The PDK used here is ASAP7 with modified .lib files: the timing, capacitance and power values were changed, while the .lef, .gds and wire RC files are unchanged. All results below are for the modified .lib, and differ from what the original PDK gives.

## src/rtl/pulse_hs_rx.sv

```systemverilog
`default_nettype none
// ============================================================================
// Module      : pulse_hs_rx
// Description : Receive end of a 4-phase req/ack pulse-crossing protocol.
//               Synchronises an asynchronous req level, returns a registered
//               ack level, and turns every accepted handshake into exactly one
//               single-cycle pulse_out in the local clock domain.  Bursts are
//               queued in a saturating pending counter.  After each pulse, a
//               programmable number of idle cycles is forced before the next.
// Ports       : clk        in   local clock
//               rst        in   asynchronous reset, active-high
//               req_async  in   4-phase request level (foreign domain)
//               ack        out  registered acknowledge level to the source
//               pulse_out  out  registered one-cycle event pulse
//               pending    out  accepted events not yet emitted
//               overflow   out  sticky: an event was dropped (queue full)
//               ovf_clr    in   synchronous clear of overflow
//               evt_count  out  32-bit accepted-handshake counter
//                               (only when PULSE_STATS_EN is defined)
// Options     : `define PULSE_STATS_EN to add the evt_count port and counter.
// Revision    : 1.0 - initial release
// ============================================================================
module pulse_hs_rx #(
    parameter int   SYNC_STAGES = 2,
    parameter int   MIN_GAP     = 0,
    parameter int   PEND_W      = 4,
    parameter logic REQ_INIT    = 1'b0
) (
    input  logic              clk,
    input  logic              rst,
    input  logic              req_async,
    output logic              ack,
    output logic              pulse_out,
    output logic [PEND_W-1:0] pending,
    output logic              overflow,
    input  logic              ovf_clr
`ifdef PULSE_STATS_EN
    ,
    output logic [31:0]       evt_count
`endif
);

    // A gap counter of at least one bit keeps the MIN_GAP=0 build legal;
    // it then simply never leaves zero.
    localparam int                GAP_W      = (MIN_GAP > 0) ? $clog2(MIN_GAP + 1) : 1;
    localparam logic [GAP_W-1:0]  GAP_LOAD   = GAP_W'(MIN_GAP);
    localparam logic [PEND_W-1:0] PEND_MAX   = {PEND_W{1'b1}};
    localparam logic              HOLD_AFTER = (MIN_GAP > 0);

    typedef enum logic [0:0] {
        WAIT_REQ = 1'b0,
        ACKED    = 1'b1
    } state_t;

    // Starting in ACKED when req is assumed high at reset means the
    // already-high request is not mistaken for a new handshake.
    localparam state_t STATE_RST = REQ_INIT ? ACKED : WAIT_REQ;

    logic [SYNC_STAGES-1:0] sync_q, sync_d;
    state_t                 state_q, state_d;
    logic                   ack_q, ack_d;
    logic                   pulse_q, pulse_d;
    logic [PEND_W-1:0]      pending_q, pending_d;
    logic [GAP_W-1:0]       gap_q, gap_d;
    logic                   overflow_q, overflow_d;

    logic                   req_s;
    logic                   enq;
    logic                   deq;
    logic                   ovf_set;

    // ------------------------------------------------------------------
    // Synchroniser and handshake FSM
    // ------------------------------------------------------------------
    always_comb begin
        sync_d  = {sync_q[SYNC_STAGES-2:0], req_async};
        req_s   = sync_q[SYNC_STAGES-1];
        state_d = state_q;
        ack_d   = ack_q;
        enq     = 1'b0;
        case (state_q)
            WAIT_REQ: begin
                if (req_s) begin
                    state_d = ACKED;
                    ack_d   = 1'b1;
                    enq     = 1'b1;
                end
            end
            ACKED: begin
                if (!req_s) begin
                    state_d = WAIT_REQ;
                    ack_d   = 1'b0;
                end
            end
            default: begin
                state_d = STATE_RST;
                ack_d   = REQ_INIT;
            end
        endcase
    end

    // ------------------------------------------------------------------
    // Emission, gap timer, pending queue and overflow
    // ------------------------------------------------------------------
    always_comb begin
        // The pulse and the decrement of pending share one edge, so a
        // dequeue is exactly "pulse_out will be high next cycle".
        deq     = (pending_q != '0) && (gap_q == '0) && !(HOLD_AFTER && pulse_q);
        pulse_d = deq;

        gap_d = gap_q;
        if (deq) begin
            gap_d = GAP_LOAD;
        end else if (gap_q != '0) begin
            gap_d = gap_q - GAP_W'(1);
        end

        pending_d = pending_q;
        ovf_set   = 1'b0;
        if (enq && !deq) begin
            if (pending_q == PEND_MAX) begin
                ovf_set = 1'b1;
            end else begin
                pending_d = pending_q + PEND_W'(1);
            end
        end else if (!enq && deq) begin
            pending_d = pending_q - PEND_W'(1);
        end

        // Set takes priority over a coincident clear.
        overflow_d = overflow_q;
        if (ovf_clr) begin
            overflow_d = 1'b0;
        end
        if (ovf_set) begin
            overflow_d = 1'b1;
        end
    end

    always_ff @(posedge clk or posedge rst) begin
        if (rst) begin
            sync_q     <= {SYNC_STAGES{REQ_INIT}};
            state_q    <= STATE_RST;
            ack_q      <= REQ_INIT;
            pulse_q    <= 1'b0;
            pending_q  <= '0;
            gap_q      <= '0;
            overflow_q <= 1'b0;
        end else begin
            sync_q     <= sync_d;
            state_q    <= state_d;
            ack_q      <= ack_d;
            pulse_q    <= pulse_d;
            pending_q  <= pending_d;
            gap_q      <= gap_d;
            overflow_q <= overflow_d;
        end
    end

    assign ack       = ack_q;
    assign pulse_out = pulse_q;
    assign pending   = pending_q;
    assign overflow  = overflow_q;

`ifdef PULSE_STATS_EN
    // Counts every accepted handshake, dropped ones included; wraps freely.
    logic [31:0] evt_count_q, evt_count_d;

    always_comb begin
        evt_count_d = evt_count_q;
        if (enq) begin
            evt_count_d = evt_count_q + 32'd1;
        end
    end

    always_ff @(posedge clk or posedge rst) begin
        if (rst) begin
            evt_count_q <= 32'd0;
        end else begin
            evt_count_q <= evt_count_d;
        end
    end

    assign evt_count = evt_count_q;
`endif

endmodule
`default_nettype wire

```

## config.mk

```make
export PLATFORM = asap7
export DESIGN_NAME = pulse_hs_rx
export DESIGN_NICKNAME = d
export VERILOG_FILES = /design/src/rtl/pulse_hs_rx.sv
export SDC_FILE = /design/constraint.sdc
export NUM_CORES = 1
export LEC_CHECK = 0
export ABC_AREA = 1
export BUFFER_PORTS_ARGS = -buffer_cell BUFx2_ASAP7_75t_R
export CAP_MARGIN = 15
export CORE_MARGIN = 1.2
export CORE_UTILIZATION = 30
export CORNER = WC
export CTS_CLUSTER_DIAMETER = 20
export DETAILED_ROUTE_END_ITERATION = 12
export PLACE_DENSITY = 0.55
export SYNTH_ARGS = -nofsm -noshare
export SYNTH_HDL_FRONTEND = slang
export SYNTH_SLANG_ARGS = --single-unit
export WC_NLDM_LIB_FILES = /design/modified/asap7sc7p5t_AO_RVT_SS_nldm_211120.lib /design/modified/asap7sc7p5t_INVBUF_RVT_SS_nldm_220122.lib /design/modified/asap7sc7p5t_OA_RVT_SS_nldm_211120.lib /design/modified/asap7sc7p5t_SIMPLE_RVT_SS_nldm_211120.lib /design/modified/asap7sc7p5t_SEQ_RVT_SS_nldm_220123.lib
```

## constraint.sdc

```tcl
# times in ps, capacitances in fF
create_clock -name clk -period 340 [get_ports clk]
set_input_delay 102 -clock clk [delete_from_list [all_inputs] [get_ports clk]]
set_output_delay 102 -clock clk [all_outputs]
set_load 0.5 [all_outputs]
```

## asap7_excerpts/config.mk

```make
# From asap7/config.mk (excerpt)
# A value set with ?= is a default, which the design's own settings replace.
export DONT_USE_CELLS          = *x1p*_ASAP7* *xp*_ASAP7*
export DONT_USE_CELLS          += SDF* ICG*
export PLACE_DENSITY ?= 0.60
export MIN_ROUTING_LAYER       ?= M2
export MIN_CLK_ROUTING_LAYER   ?= M4
export MAX_ROUTING_LAYER       ?= M7
```

## asap7_excerpts/tech.lef

```lef
# From asap7/lef/asap7_tech_1x_201209.lef (excerpt)
LAYER M2
  TYPE ROUTING ;
  DIRECTION HORIZONTAL ;
  WIDTH 0.018 ;
  PITCH 0.045 0.036 ;
END M2
LAYER M3
  TYPE ROUTING ;
  DIRECTION VERTICAL ;
  PITCH 0.036 ;
  WIDTH 0.018 ;
END M3
LAYER M4
  TYPE ROUTING ;
  DIRECTION HORIZONTAL ;
  PITCH 0.048 ;
  WIDTH 0.024 ;
END M4
LAYER M5
  TYPE ROUTING ;
  DIRECTION VERTICAL ;
  PITCH 0.048 ;
  WIDTH 0.024 ;
END M5
LAYER M6
  TYPE ROUTING ;
  DIRECTION HORIZONTAL ;
  PITCH 0.064 ;
  WIDTH 0.032 ;
END M6
LAYER M7
  TYPE ROUTING ;
  DIRECTION VERTICAL ;
  PITCH 0.064 ;
  WIDTH 0.032 ;
  TYPE ROUTING ;
  DIRECTION VERTICAL ;
END M7
# From asap7/lef/asap7sc7p5t_28_R_1x_220121a.lef (excerpt)
SITE asap7sc7p5t
  CLASS CORE ;
  SIZE 0.054 BY 0.270 ;
END asap7sc7p5t
```

## asap7_excerpts/setRC.tcl

```tcl
# From asap7/setRC.tcl (excerpt)
# Resistance in kohm and capacitance in fF, per um of wire. Final timing uses extracted values instead.
set_layer_rc -layer M2 -resistance 4.62311E-02 -capacitance 1.84542E-01
set_layer_rc -layer M3 -resistance 3.63251E-02 -capacitance 1.53955E-01
set_layer_rc -layer M4 -resistance 2.03083E-02 -capacitance 1.89434E-01
set_layer_rc -layer M5 -resistance 1.93005E-02 -capacitance 1.71593E-01
set_layer_rc -layer M6 -resistance 1.18619E-02 -capacitance 1.76146E-01
set_layer_rc -layer M7 -resistance 1.25311E-02 -capacitance 1.47030E-01
set_wire_rc -signal -resistance 3.23151E-02 -capacitance 1.73323E-01
set_wire_rc -clock -resistance 5.13971E-02 -capacitance 1.44549E-01
```

## asap7_excerpts/modified/cells.lib

```liberty
/* modified .lib (not the original values) */
/* An excerpt, not the whole library; the values are the modified ones that the flow read. It holds,
   for a selection of cell families, the type with the most instances after synthesis (run 1). It
   also covers part of the worst setup path after layout (run 1). Delay tables are given for some
   arcs of that path, cut to the rows and columns near its slews and loads. The other tables are
   samples, cut to their first index points. Units and nominal conditions, the same in each file,
   are given once. Everything else is left out. */
/* /design/modified/asap7sc7p5t_AO_RVT_SS_nldm_211120.lib (modified) */
library (asap7sc7p5t_AO_RVT_SS_nldm_211120) {
  delay_model : table_lookup;
  capacitive_load_unit (1,ff);
  leakage_power_unit : "1pW";
  time_unit : "1ps";
  voltage_unit : "1V";
  input_threshold_pct_fall : 50;
  input_threshold_pct_rise : 50;
  nom_voltage : 0.63;
  output_threshold_pct_fall : 50;
  output_threshold_pct_rise : 50;
  slew_lower_threshold_pct_fall : 10;
  slew_lower_threshold_pct_rise : 10;
  slew_upper_threshold_pct_fall : 90;
  slew_upper_threshold_pct_rise : 90;
  lu_table_template (delay_template_7x7_x1) {
    variable_1 : input_net_transition;
    variable_2 : total_output_net_capacitance;
  }
  cell (AOI21x1_ASAP7_75t_R) {
    area : 0.11664;
    leakage_power () {
      value : 1881.12;
    }
    pin (Y) {
      direction : output;
      function : "(!A1 * !B) + (!A2 * !B)";
      max_capacitance : 23.04;
      timing () {
        related_pin : "A1";
        timing_sense : negative_unate;
        timing_type : combinational;
        cell_rise (delay_template_7x7_x1) {
          index_1 ("5, 10");
          index_2 ("0.36, 0.72, 1.44");
          values ( \
            "14.2125, 17.1132, 22.6982", \
            "15.6154, 18.5372, 24.2031" \
          );
        }
      }
    }
    pin (A1) {
      direction : input;
      capacitance : 0.977977;
    }
    pin (A2) {
      direction : input;
      capacitance : 0.841084;
    }
    pin (B) {
      direction : input;
      capacitance : 1.01303;
    }
  }
}
/* /design/modified/asap7sc7p5t_INVBUF_RVT_SS_nldm_220122.lib (modified) */
library (asap7sc7p5t_INVBUF_RVT_SS_nldm_211120) {
  lu_table_template (delay_template_7x7_x1) {
    variable_1 : input_net_transition;
    variable_2 : total_output_net_capacitance;
  }
  power_lut_template (power_template_7x7_x1) {
    variable_1 : input_transition_time;
    variable_2 : total_output_net_capacitance;
  }
  cell (BUFx2_ASAP7_75t_R) {
    area : 0.0729;
    leakage_power () {
      value : 1414.43;
    }
    pin (Y) {
      direction : output;
      function : "A";
      max_capacitance : 92.16;
    }
    pin (A) {
      direction : input;
      capacitance : 0.491305;
    }
  }
  cell (BUFx3_ASAP7_75t_R) {
    area : 0.08748;
    pin (Y) {
      direction : output;
      function : "A";
      max_capacitance : 92.16;
      timing () {
        related_pin : "A";
        timing_sense : positive_unate;
        timing_type : combinational;
        cell_rise (delay_template_7x7_x1) {
          index_1 ("5, 10, 20, 40");
          index_2 ("1.44, 2.88");
          values ( \
            "23.3413, 27.4183", \
            "25.2556, 29.3152", \
            "29.3145, 33.3473", \
            "36.5565, 40.6356" \
          );
        }
        cell_fall (delay_template_7x7_x1) {
          index_1 ("40, 80");
          index_2 ("1.44, 2.88");
          values ( \
            "40.0023, 43.6356", \
            "51.4446, 55.4262" \
          );
        }
      }
    }
    pin (A) {
      direction : input;
      capacitance : 0.570076;
    }
  }
  cell (INVx1_ASAP7_75t_R) {
    area : 0.04374;
    leakage_power () {
      value : 622.299;
    }
    pin (Y) {
      direction : output;
      function : "!A";
      max_capacitance : 46.08;
      internal_power () {
        related_pin : "A";
        rise_power (power_template_7x7_x1) {
          index_1 ("5, 10, 20");
          index_2 ("0.72, 1.44, 2.88");
          values ( \
            "0.138065, 0.140196, 0.141711", \
            "0.134118, 0.137156, 0.138942", \
            "0.129596, 0.131696, 0.133934" \
          );
        }
      }
    }
    pin (A) {
      direction : input;
      capacitance : 0.578766;
    }
  }
  cell (INVx2_ASAP7_75t_R) {
    area : 0.05832;
    pin (Y) {
      direction : output;
      function : "!A";
      max_capacitance : 92.16;
      timing () {
        related_pin : "A";
        timing_sense : negative_unate;
        timing_type : combinational;
        cell_rise (delay_template_7x7_x1) {
          index_1 ("10, 20, 40");
          index_2 ("1.44, 2.88");
          values ( \
            "13.1321, 18.8407", \
            "17.316, 23.2664", \
            "22.9246, 31.2515" \
          );
        }
      }
    }
    pin (A) {
      direction : input;
      capacitance : 1.10936;
    }
  }
}
/* /design/modified/asap7sc7p5t_OA_RVT_SS_nldm_211120.lib (modified) */
library (asap7sc7p5t_OA_RVT_SS_nldm_211120) {
  lu_table_template (delay_template_7x7_x1) {
    variable_1 : input_net_transition;
    variable_2 : total_output_net_capacitance;
  }
  cell (OAI21x1_ASAP7_75t_R) {
    area : 0.11664;
    leakage_power () {
      value : 1832.84;
    }
    pin (Y) {
      direction : output;
      function : "(!A1 * !A2) + (!B)";
      max_capacitance : 46.08;
      timing () {
        related_pin : "A1";
        timing_sense : negative_unate;
        timing_type : combinational;
        cell_rise (delay_template_7x7_x1) {
          index_1 ("5, 10");
          index_2 ("0.72, 1.44, 2.88");
          values ( \
            "12.8453, 16.8201, 24.6475", \
            "14.0445, 18.0004, 25.8841" \
          );
        }
      }
    }
    pin (A1) {
      direction : input;
      capacitance : 1.19276;
    }
    pin (A2) {
      direction : input;
      capacitance : 1.01427;
    }
    pin (B) {
      direction : input;
      capacitance : 1.35437;
    }
  }
}
/* /design/modified/asap7sc7p5t_SIMPLE_RVT_SS_nldm_211120.lib (modified) */
library (asap7sc7p5t_SIMPLE_RVT_SS_nldm_211120) {
  lu_table_template (delay_template_7x7_x1) {
    variable_1 : input_net_transition;
    variable_2 : total_output_net_capacitance;
  }
  power_lut_template (power_template_7x7_x1) {
    variable_1 : input_transition_time;
    variable_2 : total_output_net_capacitance;
  }
  cell (MAJx2_ASAP7_75t_R) {
    area : 0.13122;
    leakage_power () {
      value : 2986.62;
    }
    pin (Y) {
      direction : output;
      function : "(A * B) + (A * C) + (B * C)";
      max_capacitance : 92.16;
      timing () {
        related_pin : "A";
        timing_sense : positive_unate;
        timing_type : combinational;
        cell_rise (delay_template_7x7_x1) {
          index_1 ("5, 10, 20");
          index_2 ("1.44, 2.88, 5.76");
          values ( \
            "26.3193, 31.2076, 39.6727", \
            "27.5854, 32.4601, 40.9354", \
            "30.239, 35.1029, 43.5622" \
          );
        }
      }
    }
    pin (A) {
      direction : input;
      capacitance : 0.450263;
    }
    pin (B) {
      direction : input;
      capacitance : 0.847446;
    }
    pin (C) {
      direction : input;
      capacitance : 0.714923;
    }
  }
  cell (NAND2x1_ASAP7_75t_R) {
    area : 0.08748;
    leakage_power () {
      value : 836.318;
    }
    pin (Y) {
      direction : output;
      function : "(!A) + (!B)";
      max_capacitance : 46.08;
      timing () {
        related_pin : "A";
        timing_sense : negative_unate;
        timing_type : combinational;
        cell_rise (delay_template_7x7_x1) {
          index_1 ("5, 10, 20");
          index_2 ("0.72, 1.44, 2.88");
          values ( \
            "19.776, 26.0467, 38.3239", \
            "21.9483, 28.2728, 40.601", \
            "26.6221, 32.9082, 45.2368" \
          );
        }
      }
      internal_power () {
        related_pin : "B";
        rise_power (power_template_7x7_x1) {
          index_1 ("5, 10");
          index_2 ("0.72, 1.44, 2.88");
          values ( \
            "0.198188, 0.204387, 0.208896", \
            "0.190048, 0.19781, 0.203186" \
          );
        }
      }
    }
    pin (A) {
      direction : input;
      capacitance : 0.776915;
    }
    pin (B) {
      direction : input;
      capacitance : 0.776533;
    }
  }
  cell (NOR2x1_ASAP7_75t_R) {
    area : 0.08748;
    leakage_power () {
      value : 1636.56;
    }
    pin (Y) {
      direction : output;
      function : "(!A * !B)";
      max_capacitance : 46.08;
      timing () {
        related_pin : "A";
        timing_sense : negative_unate;
        timing_type : combinational;
        cell_rise (delay_template_7x7_x1) {
          index_1 ("5, 10");
          index_2 ("0.72, 1.44, 2.88");
          values ( \
            "16.1759, 21.57, 32.2405", \
            "18.0691, 23.5032, 34.2176" \
          );
        }
      }
    }
    pin (A) {
      direction : input;
      capacitance : 1.09064;
    }
    pin (B) {
      direction : input;
      capacitance : 1.10856;
    }
  }
  cell (TIEHIx1_ASAP7_75t_R) {
    area : 0.04374;
    leakage_power () {
      value : 1.81692;
    }
    pin (H) {
      direction : output;
      function : "1";
    }
  }
  cell (XOR2x2_ASAP7_75t_R) {
    area : 0.16038;
    leakage_power () {
      value : 2501.56;
    }
    pin (Y) {
      direction : output;
      function : "(A * !B) + (!A * B)";
      max_capacitance : 92.16;
      timing () {
        related_pin : "A";
        timing_sense : positive_unate;
        timing_type : combinational;
        when : "!B";
        cell_rise (delay_template_7x7_x1) {
          index_1 ("5, 10, 20");
          index_2 ("1.44, 2.88, 5.76");
          values ( \
            "35.9602, 42.6069, 54.0591", \
            "37.5459, 44.1783, 55.6224", \
            "40.2773, 46.9096, 58.3353" \
          );
        }
      }
    }
    pin (A) {
      direction : input;
      capacitance : 0.999761;
    }
    pin (B) {
      direction : input;
      capacitance : 1.06336;
    }
  }
}
/* /design/modified/asap7sc7p5t_SEQ_RVT_SS_nldm_220123.lib (modified) */
library (asap7sc7p5t_SEQ_RVT_SS_nldm_220123) {
  lu_table_template (delay_template_7x7) {
    variable_1 : input_net_transition;
    variable_2 : total_output_net_capacitance;
  }
  power_lut_template (passive_power_template_7x1) {
    variable_1 : input_transition_time;
  }
  cell (DFFASRHQNx1_ASAP7_75t_R) {
    area : 0.37908;
    leakage_power () {
      value : 3684.04;
    }
    pin (QN) {
      direction : output;
      function : "IQN";
      max_capacitance : 46.08;
      timing () {
        related_pin : "CLK";
        timing_sense : non_unate;
        timing_type : rising_edge;
        cell_fall (delay_template_7x7) {
          index_1 ("20, 40");
          index_2 ("0.72, 1.44");
          values ( \
            "89.3142, 99.0389", \
            "96.4957, 106.219" \
          );
        }
      }
    }
    pin (CLK) {
      direction : input;
      capacitance : 0.47304;
      internal_power () {
        when : "(!D * !RESETN * !SETN * !QN)";
        rise_power (passive_power_template_7x1) {
          index_1 ("5, 10, 20");
          values ( \
            "0.220759, 0.219124, 0.216534" \
          );
        }
      }
    }
    pin (D) {
      direction : input;
      capacitance : 0.575314;
    }
    pin (RESETN) {
      direction : input;
      capacitance : 0.767387;
    }
    pin (SETN) {
      direction : input;
      capacitance : 1.11879;
    }
    ff (IQN,IQNN) {
      clear : "!SETN";
      clocked_on : "CLK";
      next_state : "!D";
      preset : "!RESETN";
    }
  }
}
```

(results with the modified .lib)
# Yosys cells after proc, flatten, opt, wreduce, memory -nomap -nowiden
# Index checks and enable logic that the tools add are counted.
# W data, S select, Z words.
totals:
  reg_bits: 11
  input_bits: 4
  output_inout_bits: 7
  elab_cells: 40
op_classes:
  addsub: 3
  eq_ne: 4
  n_mux: 14
  bitwise: 2
  n_reduce_logical: 10
op_table:
  columns: ["operator", "count"]
  rows:
  - ["$mux W4", 3]
  - ["$mux W1", 10]
  - ["$ne A2 B2 Y1 const B", 3]
  - ["$add A4 B1 Y4 const B", 1]
  - ["$eq A4 B4 Y1 const B", 1]
  - ["$reduce_and A2 Y1", 2]
  - ["$reduce_bool A2 Y1", 2]
  - ["$reduce_bool A4 Y1", 1]
  - ["$sub A4 B1 Y4 const B", 1]
  - ["$logic_and A1 B1 Y1", 3]
  - ["$logic_not A1 Y1", 2]
  - ["$not A1 Y1", 2]
  - ["$pmux W1 S2", 1]
  - ["$sub A1 B1 Y1 const B", 1]

# Depth between registers and ports, before layout
# Gate-level depths: netlist (run 1).
logic_depth:
  word_depth: 6
  mapped_depth: 5
  mapped_depth_nobuf: 5

# Least setup slack after synthesis (run 1)
# OpenSTA, ideal clock, no wires.
synth_timing:
  kind: "flip-flop to flip-flop"
  start: "register pending_q[0] (netlist: pending[0])"
  end: "register pending_q[2] (netlist: pending[2])"
  setup_ps: 34.9
  arrival_ps: 272.9
  required_ps: 305.1
  setup_slack_ps: 32.2
  path_stages_with_launch: 5
  path_buffers: 0
  period_less_slack_ps: 307.8
  cell_sequence: "DFFASRHQNx1 > NAND2x1 > NOR2x1 > NAND2x1 > OA21x2"
synth_between:
  elab_chain_cells: 6
  word_cells_on_any_way: 14
  cone_classes: "2 x add/sub; 2 x eq/ne; 3 x mux; 7 x reduce/logical"
synth_lines:
  columns: ["item", "line", "source"]
  rows:
  - ["start: declaration", "63", "logic [PEND_W-1:0] pending_q, pending_d;"]
  - ["start signal: assignment", "154", "pending_q <= pending_d;"]
  - ["parallel branches: the longest is 6 deep, another holds $sub A4 B1 Y4", null, null]
# Parallel ways; which one is timed is not known. The select of a mux whose other input is x is not followed.
# A chain may end at the register's enable or synchronous reset.

# Worst setup path after layout (run 1)
layout_timing:
  start: "register pending_q[2] (netlist: pending[2])"
  end: "output port pending[2]"
layout_lines:
  columns: ["item", "line", "source"]
  rows:
  - ["end: declaration", "34", "output logic [PEND_W-1:0] pending,"]
# No word-level cell between the ends.

# Cells and area after synthesis (run 1), for the excerpt's cell types
synth_cell_usage:
  columns: ["cell_type", "count", "area_um2"]
  rows:
  - ["INVx1", 12, 0.525]
  - ["DFFASRHQNx1", 9, 3.412]
  - ["NAND2x1", 4, 0.350]
  - ["OAI21x1", 3, 0.350]
  - ["NOR2x1", 2, 0.175]
  - ["XOR2x2", 1, 0.160]
  - ["MAJx2", 1, 0.131]
  - ["AOI21x1", 1, 0.117]
  - ["BUFx2", 1, 0.073]
  - ["TIEHIx1", 1, 0.044]
  - ["other types (7)", 7, 0.700]
  - ["total", 42, 6.036]

# Cell delays on the worst setup path of the routed design (run 1)
# With extracted wires. A load is pins plus wire; the timer also models wire resistance, so a delay can differ from the table's value at that load.
layout_path_start:
  kind: "flip-flop to output port"
  launch_clock_arrival_ps: 61.8
layout_path_arcs:
  columns: ["cell_type", "arc", "edge_in_out", "wire_delay_in_ps", "input_transition_ps", "load_cap_fF", "cell_delay_ps"]
  rows:
  - ["DFFASRHQNx1", "CLK->QN", "rise->fall", 0.0, 30.4, 1.33, 101.2]
  - ["BUFx3", "A->Y", "fall->fall", 0.1, 44.6, 1.93, 42.5]
  - ["INVx2", "A->Y", "fall->rise", 0.2, 16.2, 0.79, 13.1]
  - ["BUFx3", "A->Y", "rise->rise", 0.1, 12.6, 0.69, 24.2]
layout_path_end:
  arrival_ps: 243.3
  required_ps: 238.0
  setup_slack_ps: -5.3

(results with the modified .lib)
==> results of run 1 <==
-- cells in the mapped netlist --
library cell,count
INVx1,12
DFFASRHQNx1,9
NAND2x1,4
OAI21x1,3
NOR2x1,2
AO21x1,1
AOI21x1,1
BUFx2,1
INVx3,1
INVx4,1
MAJx2,1
NAND2x2,1
NAND3x1,1
OA21x2,1
TIEHIx1,1
TIELOx1,1
XOR2x2,1
-- repair_timing --
| action | 4_1_cts | 5_1_grt |
|---|---|---|
| setup endpoints to repair | 3 | 4 |
| resized for setup | 3 | 2 |
| setup buffers | 4 | 2 |
-- placed cells by master, fill, tap and decap left out, types with 2 or more instances in the layout --
master | synthesis | routed
BUFx2 | 1 | 10
BUFx3 | 0 | 10
INVx1 | 12 | 9
DFFASRHQNx1 | 9 | 9
TIEHIx1 | 1 | 9
NAND2x1 | 4 | 4
INVx2 | 0 | 3
OAI21x1 | 3 | 3
NOR2x1 | 2 | 2
-- power breakdown --
group | total, mW | switching, mW | leakage (nW) | internal, mW
clock network | 0.0177 | 0.00872 | 2.83 | 0.00895
registers | 0.0341 | 0.00321 | 19.5 | 0.0309
logic | 0.0589 | 0.0263 | 45.5 | 0.0326
-- flip-flops by register name, indices dropped and copies added, names as in the netlist --
| name | count |
|---|---|
| pending | 4 |
| sync_q | 2 |
| ack | 1 |
| pulse_out | 1 |
| state_q | 1 |
-- routing by layer --
metal | global-route usage | wire [µm] | up-vias
M5 | 0.0176 | 3 | 0
M6 | 0 | 0 | 0
M3 | 0.0473 | 44 | 20
M7 | 0 | 0 | -
M2 | 0.0537 | 40 | 235
M4 | 0.0189 | 8 | 8
M1 | - | - | 160
-- final cells by class --
class,instances,area share
clock buffers,4,0.0328
repair buffers,16,0.148
well taps,32,0.105
tie cells,10,0.0492
flip-flops and latches,9,0.384
multi-input cells,16,0.200
inverters,14,0.0820
-- how the worst max path moves through the flow --
stage	slack, ps	end
6_report	-5	pending[2]
4_1_cts	-3	pending[2]
5_1_grt	-16	pending[2]
3_3_place_gp	43	pending[2]$_DFFE_PP0P_
3_5_place_dp	43	pending[2]$_DFFE_PP0P_
2_1_floorplan	32	pending[2]$_DFFE_PP0P_
-- logic make-up after synthesis --
kind of cell,synth area share
other cells,0.0145
fa+ha+maj,0.0217
buf+inv,0.126
compound gates,0.109
flops,0.565
simple gates,0.138
xor+xnor,0.0266
-- metrics by stage --
step	instance area (µm²)	power [mW]	std cells	util
floorplan	6.39	0.0708	50	-
global placement	8.00	0.0830	91	0.418
detailed placement	8.00	0.0830	91	0.418
CTS	8.69	0.107	99	0.454
global route	8.89	0.116	101	0.465
finish	8.89	0.111	101	0.465
-- worst max-delay path: stages (launching register included) --
cell and delay [ps]:
DFFASRHQNx1 101, BUFx3 43, INVx2 13, BUFx3 24
==> summary.txt, run 1 <==
Status
  – Status: finished with violations
  – Violated checks: negative setup slack

Layout
  – Antenna cells: 0
  – Nets: 74
  – Multi-input logic area: 1.78 µm²
  – Reg area: 3.41 µm²
  – Fill count: 116
  – Ratio of cells with drive above 1 in the final layout: 0.420
  – Area grow syn2layout: 47.3%

Clock network
  – Worst-skew pair later-pin latency: 62 ps
  – Hold buffers post-CTS: 0
  – CTS tree: done
  – Clock transition at the registers of the reported paths: 30 ps
  – Clock tree root buffer cell: BUFx2
  – Clock sinks: 9
  – Num CTS Buffers: 3
  – H-tree depth: 1
  – CTS Buffer Depth: 2

Detailed routing
  – DRC: 0
  – Wirelength, routed: 97 µm
  – 1st-pass router iterations: 1
  – WL/cell: 0.960 µm
  – ANT nets after route: 0
  – Starting DRT DRC Count: 0
  – Via Count: 423
  – Via/cell ratio: 4.19

Worst hold path
  – Hold Path Depth: 1
  – Worst Hold Class: in -> reg
  – Worst Hold End: sync_q[0]$_DFF_PP0_
  – HP Start: req_async

Synthesis
  – Post-synth cell types: 17
  – Main area contributors after synthesis: DFFASRHQNx1, INVx1, NAND2x1, OAI21x1, NOR2x1
  – Ys Warns: 1
  – Gate count after technology mapping: 42
  – Top cell type's share of synthesized area: 0.565
  – Seq cells post-synth: 9
  – Post-synthesis instance area: 6.04 µm²
  – Synth area leader: DFFASRHQNx1
  – Post-synthesis sequential area ratio: 0.565
  – Syn Area/Cell: 0.144 µm²

Setup path
  – Worst Path Max Fanout: 2
  – Kind of critical path: reg -> out
  – Reg2reg end: pending[2]$_DFFE_PP0P_
  – Crit end category: output pin
  – Critical R2R Launch: pending[2]$_DFFE_PP0P_
  – Data required time at the worst endpoint: 238 ps
  – Startpoint types: register
  – Crit path arrival time: 243 ps
  – R2R depth: 5
  – Flop-to-flop setup slack: 26 ps
  – Crit. Startpoint: pending[2]$_DFFE_PP0P_

STA
  – Max Fclk: 2900 MHz
  – Setup slack after layout: -5.26 ps
  – Worst Skew: 3.79 ps
  – Min Tclk post-route: 345 ps
  – Slew @ Worst Pin: 151 ps
  – RSZ-0062 raised after global routing: yes
  – Setup violators final: 1
  – Max Slew Vio Count: 0
  – Worst Hold Slack: 38.4 ps
  – Setup TNS: -5.26 ps
  – Hold Violations, Final: 0
  – Max_slew headroom: 0.528
  – Fin crit share: 1.02

Placed design
  – GP Congestion: 0.449
  – IO buf count: 8
  – HPWL after DPL: 70.1 µm
  – Post-Place Worst Slack: 42.8 ps

Floorplan
  – Initial cell density of the core: 0.316
  – Row count: 16
  – Chip Height: 6.89 µm
  – Die width: 6.89 µm
  – Core area: 19.1 µm²
  – Die footprint: 47.4 µm²
  – Ports: 11

Global route
  – Pin count of the biggest net entering global routing: 10
  – Total track usage: 0.0276
  – First-pass GRT wire length: 161 µm
  – Vias in the first global route: 391
  – Gr ovfl total: 0

Pwr
  – Power density over the cells: 12400 mW/mm²
  – Worst vdd ir: 4.31 mV
  – Leakage: 67.8 nW

Flow run
  – Number of max-cap violations: 0
No activity file was read; power rests on OpenSTA's default activity.
==> inputs of run 2 (changes only) <==
--- a/config.mk
+++ b/config.mk
@@ -5,7 +5,7 @@
 export SDC_FILE = /design/constraint.sdc
 export NUM_CORES = 1
 export LEC_CHECK = 0
-export ABC_AREA = 1
+export ABC_AREA = 0
 export BUFFER_PORTS_ARGS = -buffer_cell BUFx2_ASAP7_75t_R
 export CAP_MARGIN = 15
 export CORE_MARGIN = 1.2
(results with the modified .lib)
==> run 2 against run 1 <==
The run now ends clean. Setup slack improved by 11 ps. Register-to-register slack got worse by 8 ps. Utilization rose by 0.59 points. Cell area fell by 7.4%. Combinational power fell by 92%. Hold slack improved by 0.41 ps. Total power fell by 62%. Critical endpoint is now pending[3].
==> summary.txt, run 2 <==
Status
  – Status: completed (was finished with violations)

Floorplan
  – Core area: 17.5 µm² (was 19.1 µm²)
  – Initial cell density of the core: 0.330 (was 0.316)
  – Die width: 6.79 µm (was 6.89 µm)
  – Chip Height: 6.79 µm (was 6.89 µm)
  – Die footprint: 46.0 µm² (was 47.4 µm²)
  – Row count: 15 (was 16)
  – Ports: 11 (unchanged)

Setup path
  – Crit end category: output pin (unchanged)
  – Crit path buf inv count: 2 (was 3)
  – Cell chain of the critical path: INVx3 -> BUFx3 (was BUFx3 -> INVx2 -> BUFx3)
  – Startpoint types: register (unchanged)
  – Flop-to-flop setup slack: 18 ps (was 26 ps)
  – Slowest stage cell, crit path: DFFASRHQNx1 (unchanged)
  – Crit path arrival time: 232 ps (was 243 ps)
  – Kind of critical path: reg -> out (unchanged)
  – Data required time at the worst endpoint: 238 ps (about the same)
  – CP top delay family: flip-flops (unchanged)
  – Worst Path Max Fanout: 3 (was 2)
  – CP max stage delay: 118 ps (was 101 ps)

Synthesis
  – Synth Flop Type: DFFASRHQNx1 (unchanged)
  – Post-synthesis instance area: 5.77 µm² (was 6.04 µm²)
  – Seq cells post-synth: 9 (unchanged)
  – Main area contributors after synthesis: DFFASRHQNx1, INVx1, AOI21x1, AND3x1, AO21x1 (was DFFASRHQNx1, INVx1, NAND2x1, OAI21x1, NOR2x1)
  – Async SR Flop Fraction: 1.00 (unchanged)
  – Post-synthesis sequential area ratio: 0.591 (was 0.565)
  – Synth area leader: DFFASRHQNx1 (unchanged)
  – Syn Area/Cell: 0.148 µm² (was 0.144 µm²)
  – Top cell type's share of synthesized area: 0.591 (was 0.565)
  – Gate count after technology mapping: 39 (was 42)
  – Dominant cell by count in the synthesized netlist: DFFASRHQNx1 (was INVx1)
  – Post-synth cell types: 19 (was 17)
  – Ys Warns: 1 (unchanged)
  – Most instantiated cells after synthesis: DFFASRHQNx1, INVx1 (was INVx1, DFFASRHQNx1, NAND2x1)

Global route
  – Vias in the first global route: 373 (was 391)
  – Gr ovfl total: 0 (unchanged)
  – Total track usage: 0.0282 (was 0.0276)
  – Pin count of the biggest net entering global routing: 10 (unchanged)
  – First-pass GRT wire length: 148 µm (was 161 µm)

STA
  – Fin crit share: 0.984 (was 1.02)
  – Setup slack after layout: 5.57 ps (was -5.26 ps)
  – Setup violators final: 0 (was 1)
  – Worst Skew: 3.79 ps (about the same)
  – RSZ-0062 raised after global routing: yes (unchanged)
  – Max_slew headroom: 0.536 (was 0.528)
  – Slew @ Worst Pin: 148 ps (was 151 ps)
  – Setup TNS: 0 ps (was -5.26 ps)
  – Worst Hold Slack: 38.8 ps (was 38.4 ps)
  – Hold Violations, Final: 0 (unchanged)
  – Max Fclk: 2990 MHz (was 2900 MHz)
  – Min Tclk post-route: 334 ps (was 345 ps)
  – Max Slew Vio Count: 0 (unchanged)

Clock network
  – Hold buffers post-CTS: 0 (unchanged)
  – Clock tree root buffer cell: BUFx2 (unchanged)
  – Num CTS Buffers: 3 (unchanged)
  – H-tree depth: 1 (unchanged)
  – CTS Buffer Depth: 2 (unchanged)
  – CTS tree: done (unchanged)
  – Clock sinks: 9 (unchanged)
  – Clock transition at the registers of the reported paths: 30 ps (about the same)
  – Worst-skew pair later-pin latency: 61 ps (was 62 ps)

Detailed routing
  – DRC: 0 (unchanged)
  – Starting DRT DRC Count: 8 (was 0)
  – Via/cell ratio: 3.92 (was 4.19)
  – DR WL M4: 9 µm (was 8 µm)
  – ANT nets after route: 0 (unchanged)
  – DRT M2 WL: 32 µm (was 40 µm)
  – Wirelength, routed: 85 µm (was 97 µm)
  – Via Count: 365 (was 423)
  – 1st-pass router iterations: 2 (was 1)
  – Routed wl M3: 38 µm (was 44 µm)
  – WL/cell: 0.914 µm (was 0.960 µm)

Pwr
  – Net switching power figure: 0.0116 mW (was 0.0382 mW)
  – Pwr Total: 0.0415 mW (was 0.111 mW)
  – Leakage: 78.2 nW (was 67.8 nW)
  – Reg power frac: 0.460 (was 0.308)
  – Clock network fraction of design power: 0.423 (was 0.160)
  – P_int: 0.0298 mW (was 0.0724 mW)
  – Power density over the cells: 5040 mW/mm² (was 12400 mW/mm²)
  – Switch share: 0.280 (was 0.345)
  – Combinational Power Share: 0.117 (was 0.532)
  – Worst vdd ir: 1.38 mV (was 4.31 mV)

Layout
  – Fill count: 102 (was 116)
  – Final non-filler cell total: 93 (was 101)
  – Nets: 68 (was 74)
  – Antenna cells: 0 (unchanged)
  – Ratio of cells with drive above 1 in the final layout: 0.444 (was 0.420)
  – Largest register FFs: 4 (unchanged)
  – Fin util: 0.471 (was 0.465)
  – Multi-input logic area: 1.43 µm² (was 1.78 µm²)
  – Final Cell Area: 8.24 µm² (was 8.89 µm²)
  – Most frequent cells in the layout: BUFx3, DFFASRHQNx1, TIEHIx1, BUFx2, INVx1 (was BUFx2, BUFx3, INVx1, DFFASRHQNx1, TIEHIx1)
  – Area grow syn2layout: 42.7% (was 47.3%)
  – Reg area: 3.41 µm² (unchanged)
  – Most common cell after layout, fill and taps aside: BUFx3

Flow run
  – Number of max-cap violations: 0 (unchanged)

Placed design
  – IO buf count: 8 (unchanged)
  – Placed cell count: 84 (was 91)
  – GP Congestion: 0.451 (was 0.449)
  – Post-Place Worst Slack: 47.0 ps (was 42.8 ps)
  – HPWL after DPL: 63.6 µm (was 70.1 µm)
  – Placed standard-cell area: 7.45 µm² (was 8.00 µm²)

Worst hold path
  – Worst Hold Class: in -> reg (unchanged)
-- run 2: timing repair --
item | in CTS | in global routing
setup endpoints to repair | 4 | 3
pin swaps | 0 | 0
setup buffers | 5 | 2
gates resized for setup | 2 | 2
-- run 2: layer usage --
metal  track usage  vias up  part of all wire
M1               -      147                 -
M2          0.0518      197              0.38
M3          0.0496       14              0.45
M4          0.0221        7              0.11
M5          0.0168        0             0.047
M6               0        0                 0
M7               0        -                 0
-- run 2: cell type report --
cell class | count | area share
Sequential cell | 9 | 0.414
Tie cell | 10 | 0.0531
Clock buffer | 4 | 0.0354
Inverter | 11 | 0.0673
Multi-Input combinational cell | 14 | 0.173
Timing Repair Buffer | 15 | 0.150
Tap cell | 30 | 0.106
-- run 2: worst reg2reg max path: cells and delay by family (launching register included) --
kind	cells	stage delay, ps
AOI/OAI and AO/OA	1	41
DFF	1	116
buffers and inverters	1	44
xor gates and xnor gates	1	56
and+or+nand+nor	1	36
-- run 2: logic make-up after synthesis --
| family | count (synthesis) | share of synthesized area |
|---|---|---|
| adders and majority gates | 1 | 0.0227 |
| xor gates and xnor gates | 1 | 0.0278 |
| buffers and inverters | 14 | 0.146 |
| and+or+nand+nor | 7 | 0.106 |
| DFF | 9 | 0.591 |
| other | 2 | 0.0152 |
| AOI/OAI and AO/OA | 5 | 0.0909 |
-- run 2: power by group through the flow --
stage,logic [mW],registers (mW),clock network (mW)
6_report,0.00487,0.0191,0.0175
5_1_grt,0.00533,0.0192,0.0193
4_1_cts,0.00490,0.0191,0.0182
3_5_place_dp,0.00459,0.0197,0
3_3_place_gp,0.00455,0.0197,0
2_1_floorplan,0.00354,0.0196,0
-- run 2: path summary, 6_finish.rpt --
check                      depth (start not counted)                      to              startpoint
max                                                2              pending[3]  pending[3]$_DFFE_PP0P_
min                                                1     sync_q[0]$_DFF_PP0_               req_async
max reg2reg                                        4  pending[0]$_DFFE_PP0P_  pending[2]$_DFFE_PP0P_
min reg2reg                                        1     sync_q[1]$_DFF_PP0_     sync_q[0]$_DFF_PP0_
max in group asynchronous                          2  pending[1]$_DFFE_PP0P_                     rst
min in group asynchronous                          2     sync_q[0]$_DFF_PP0_                     rst
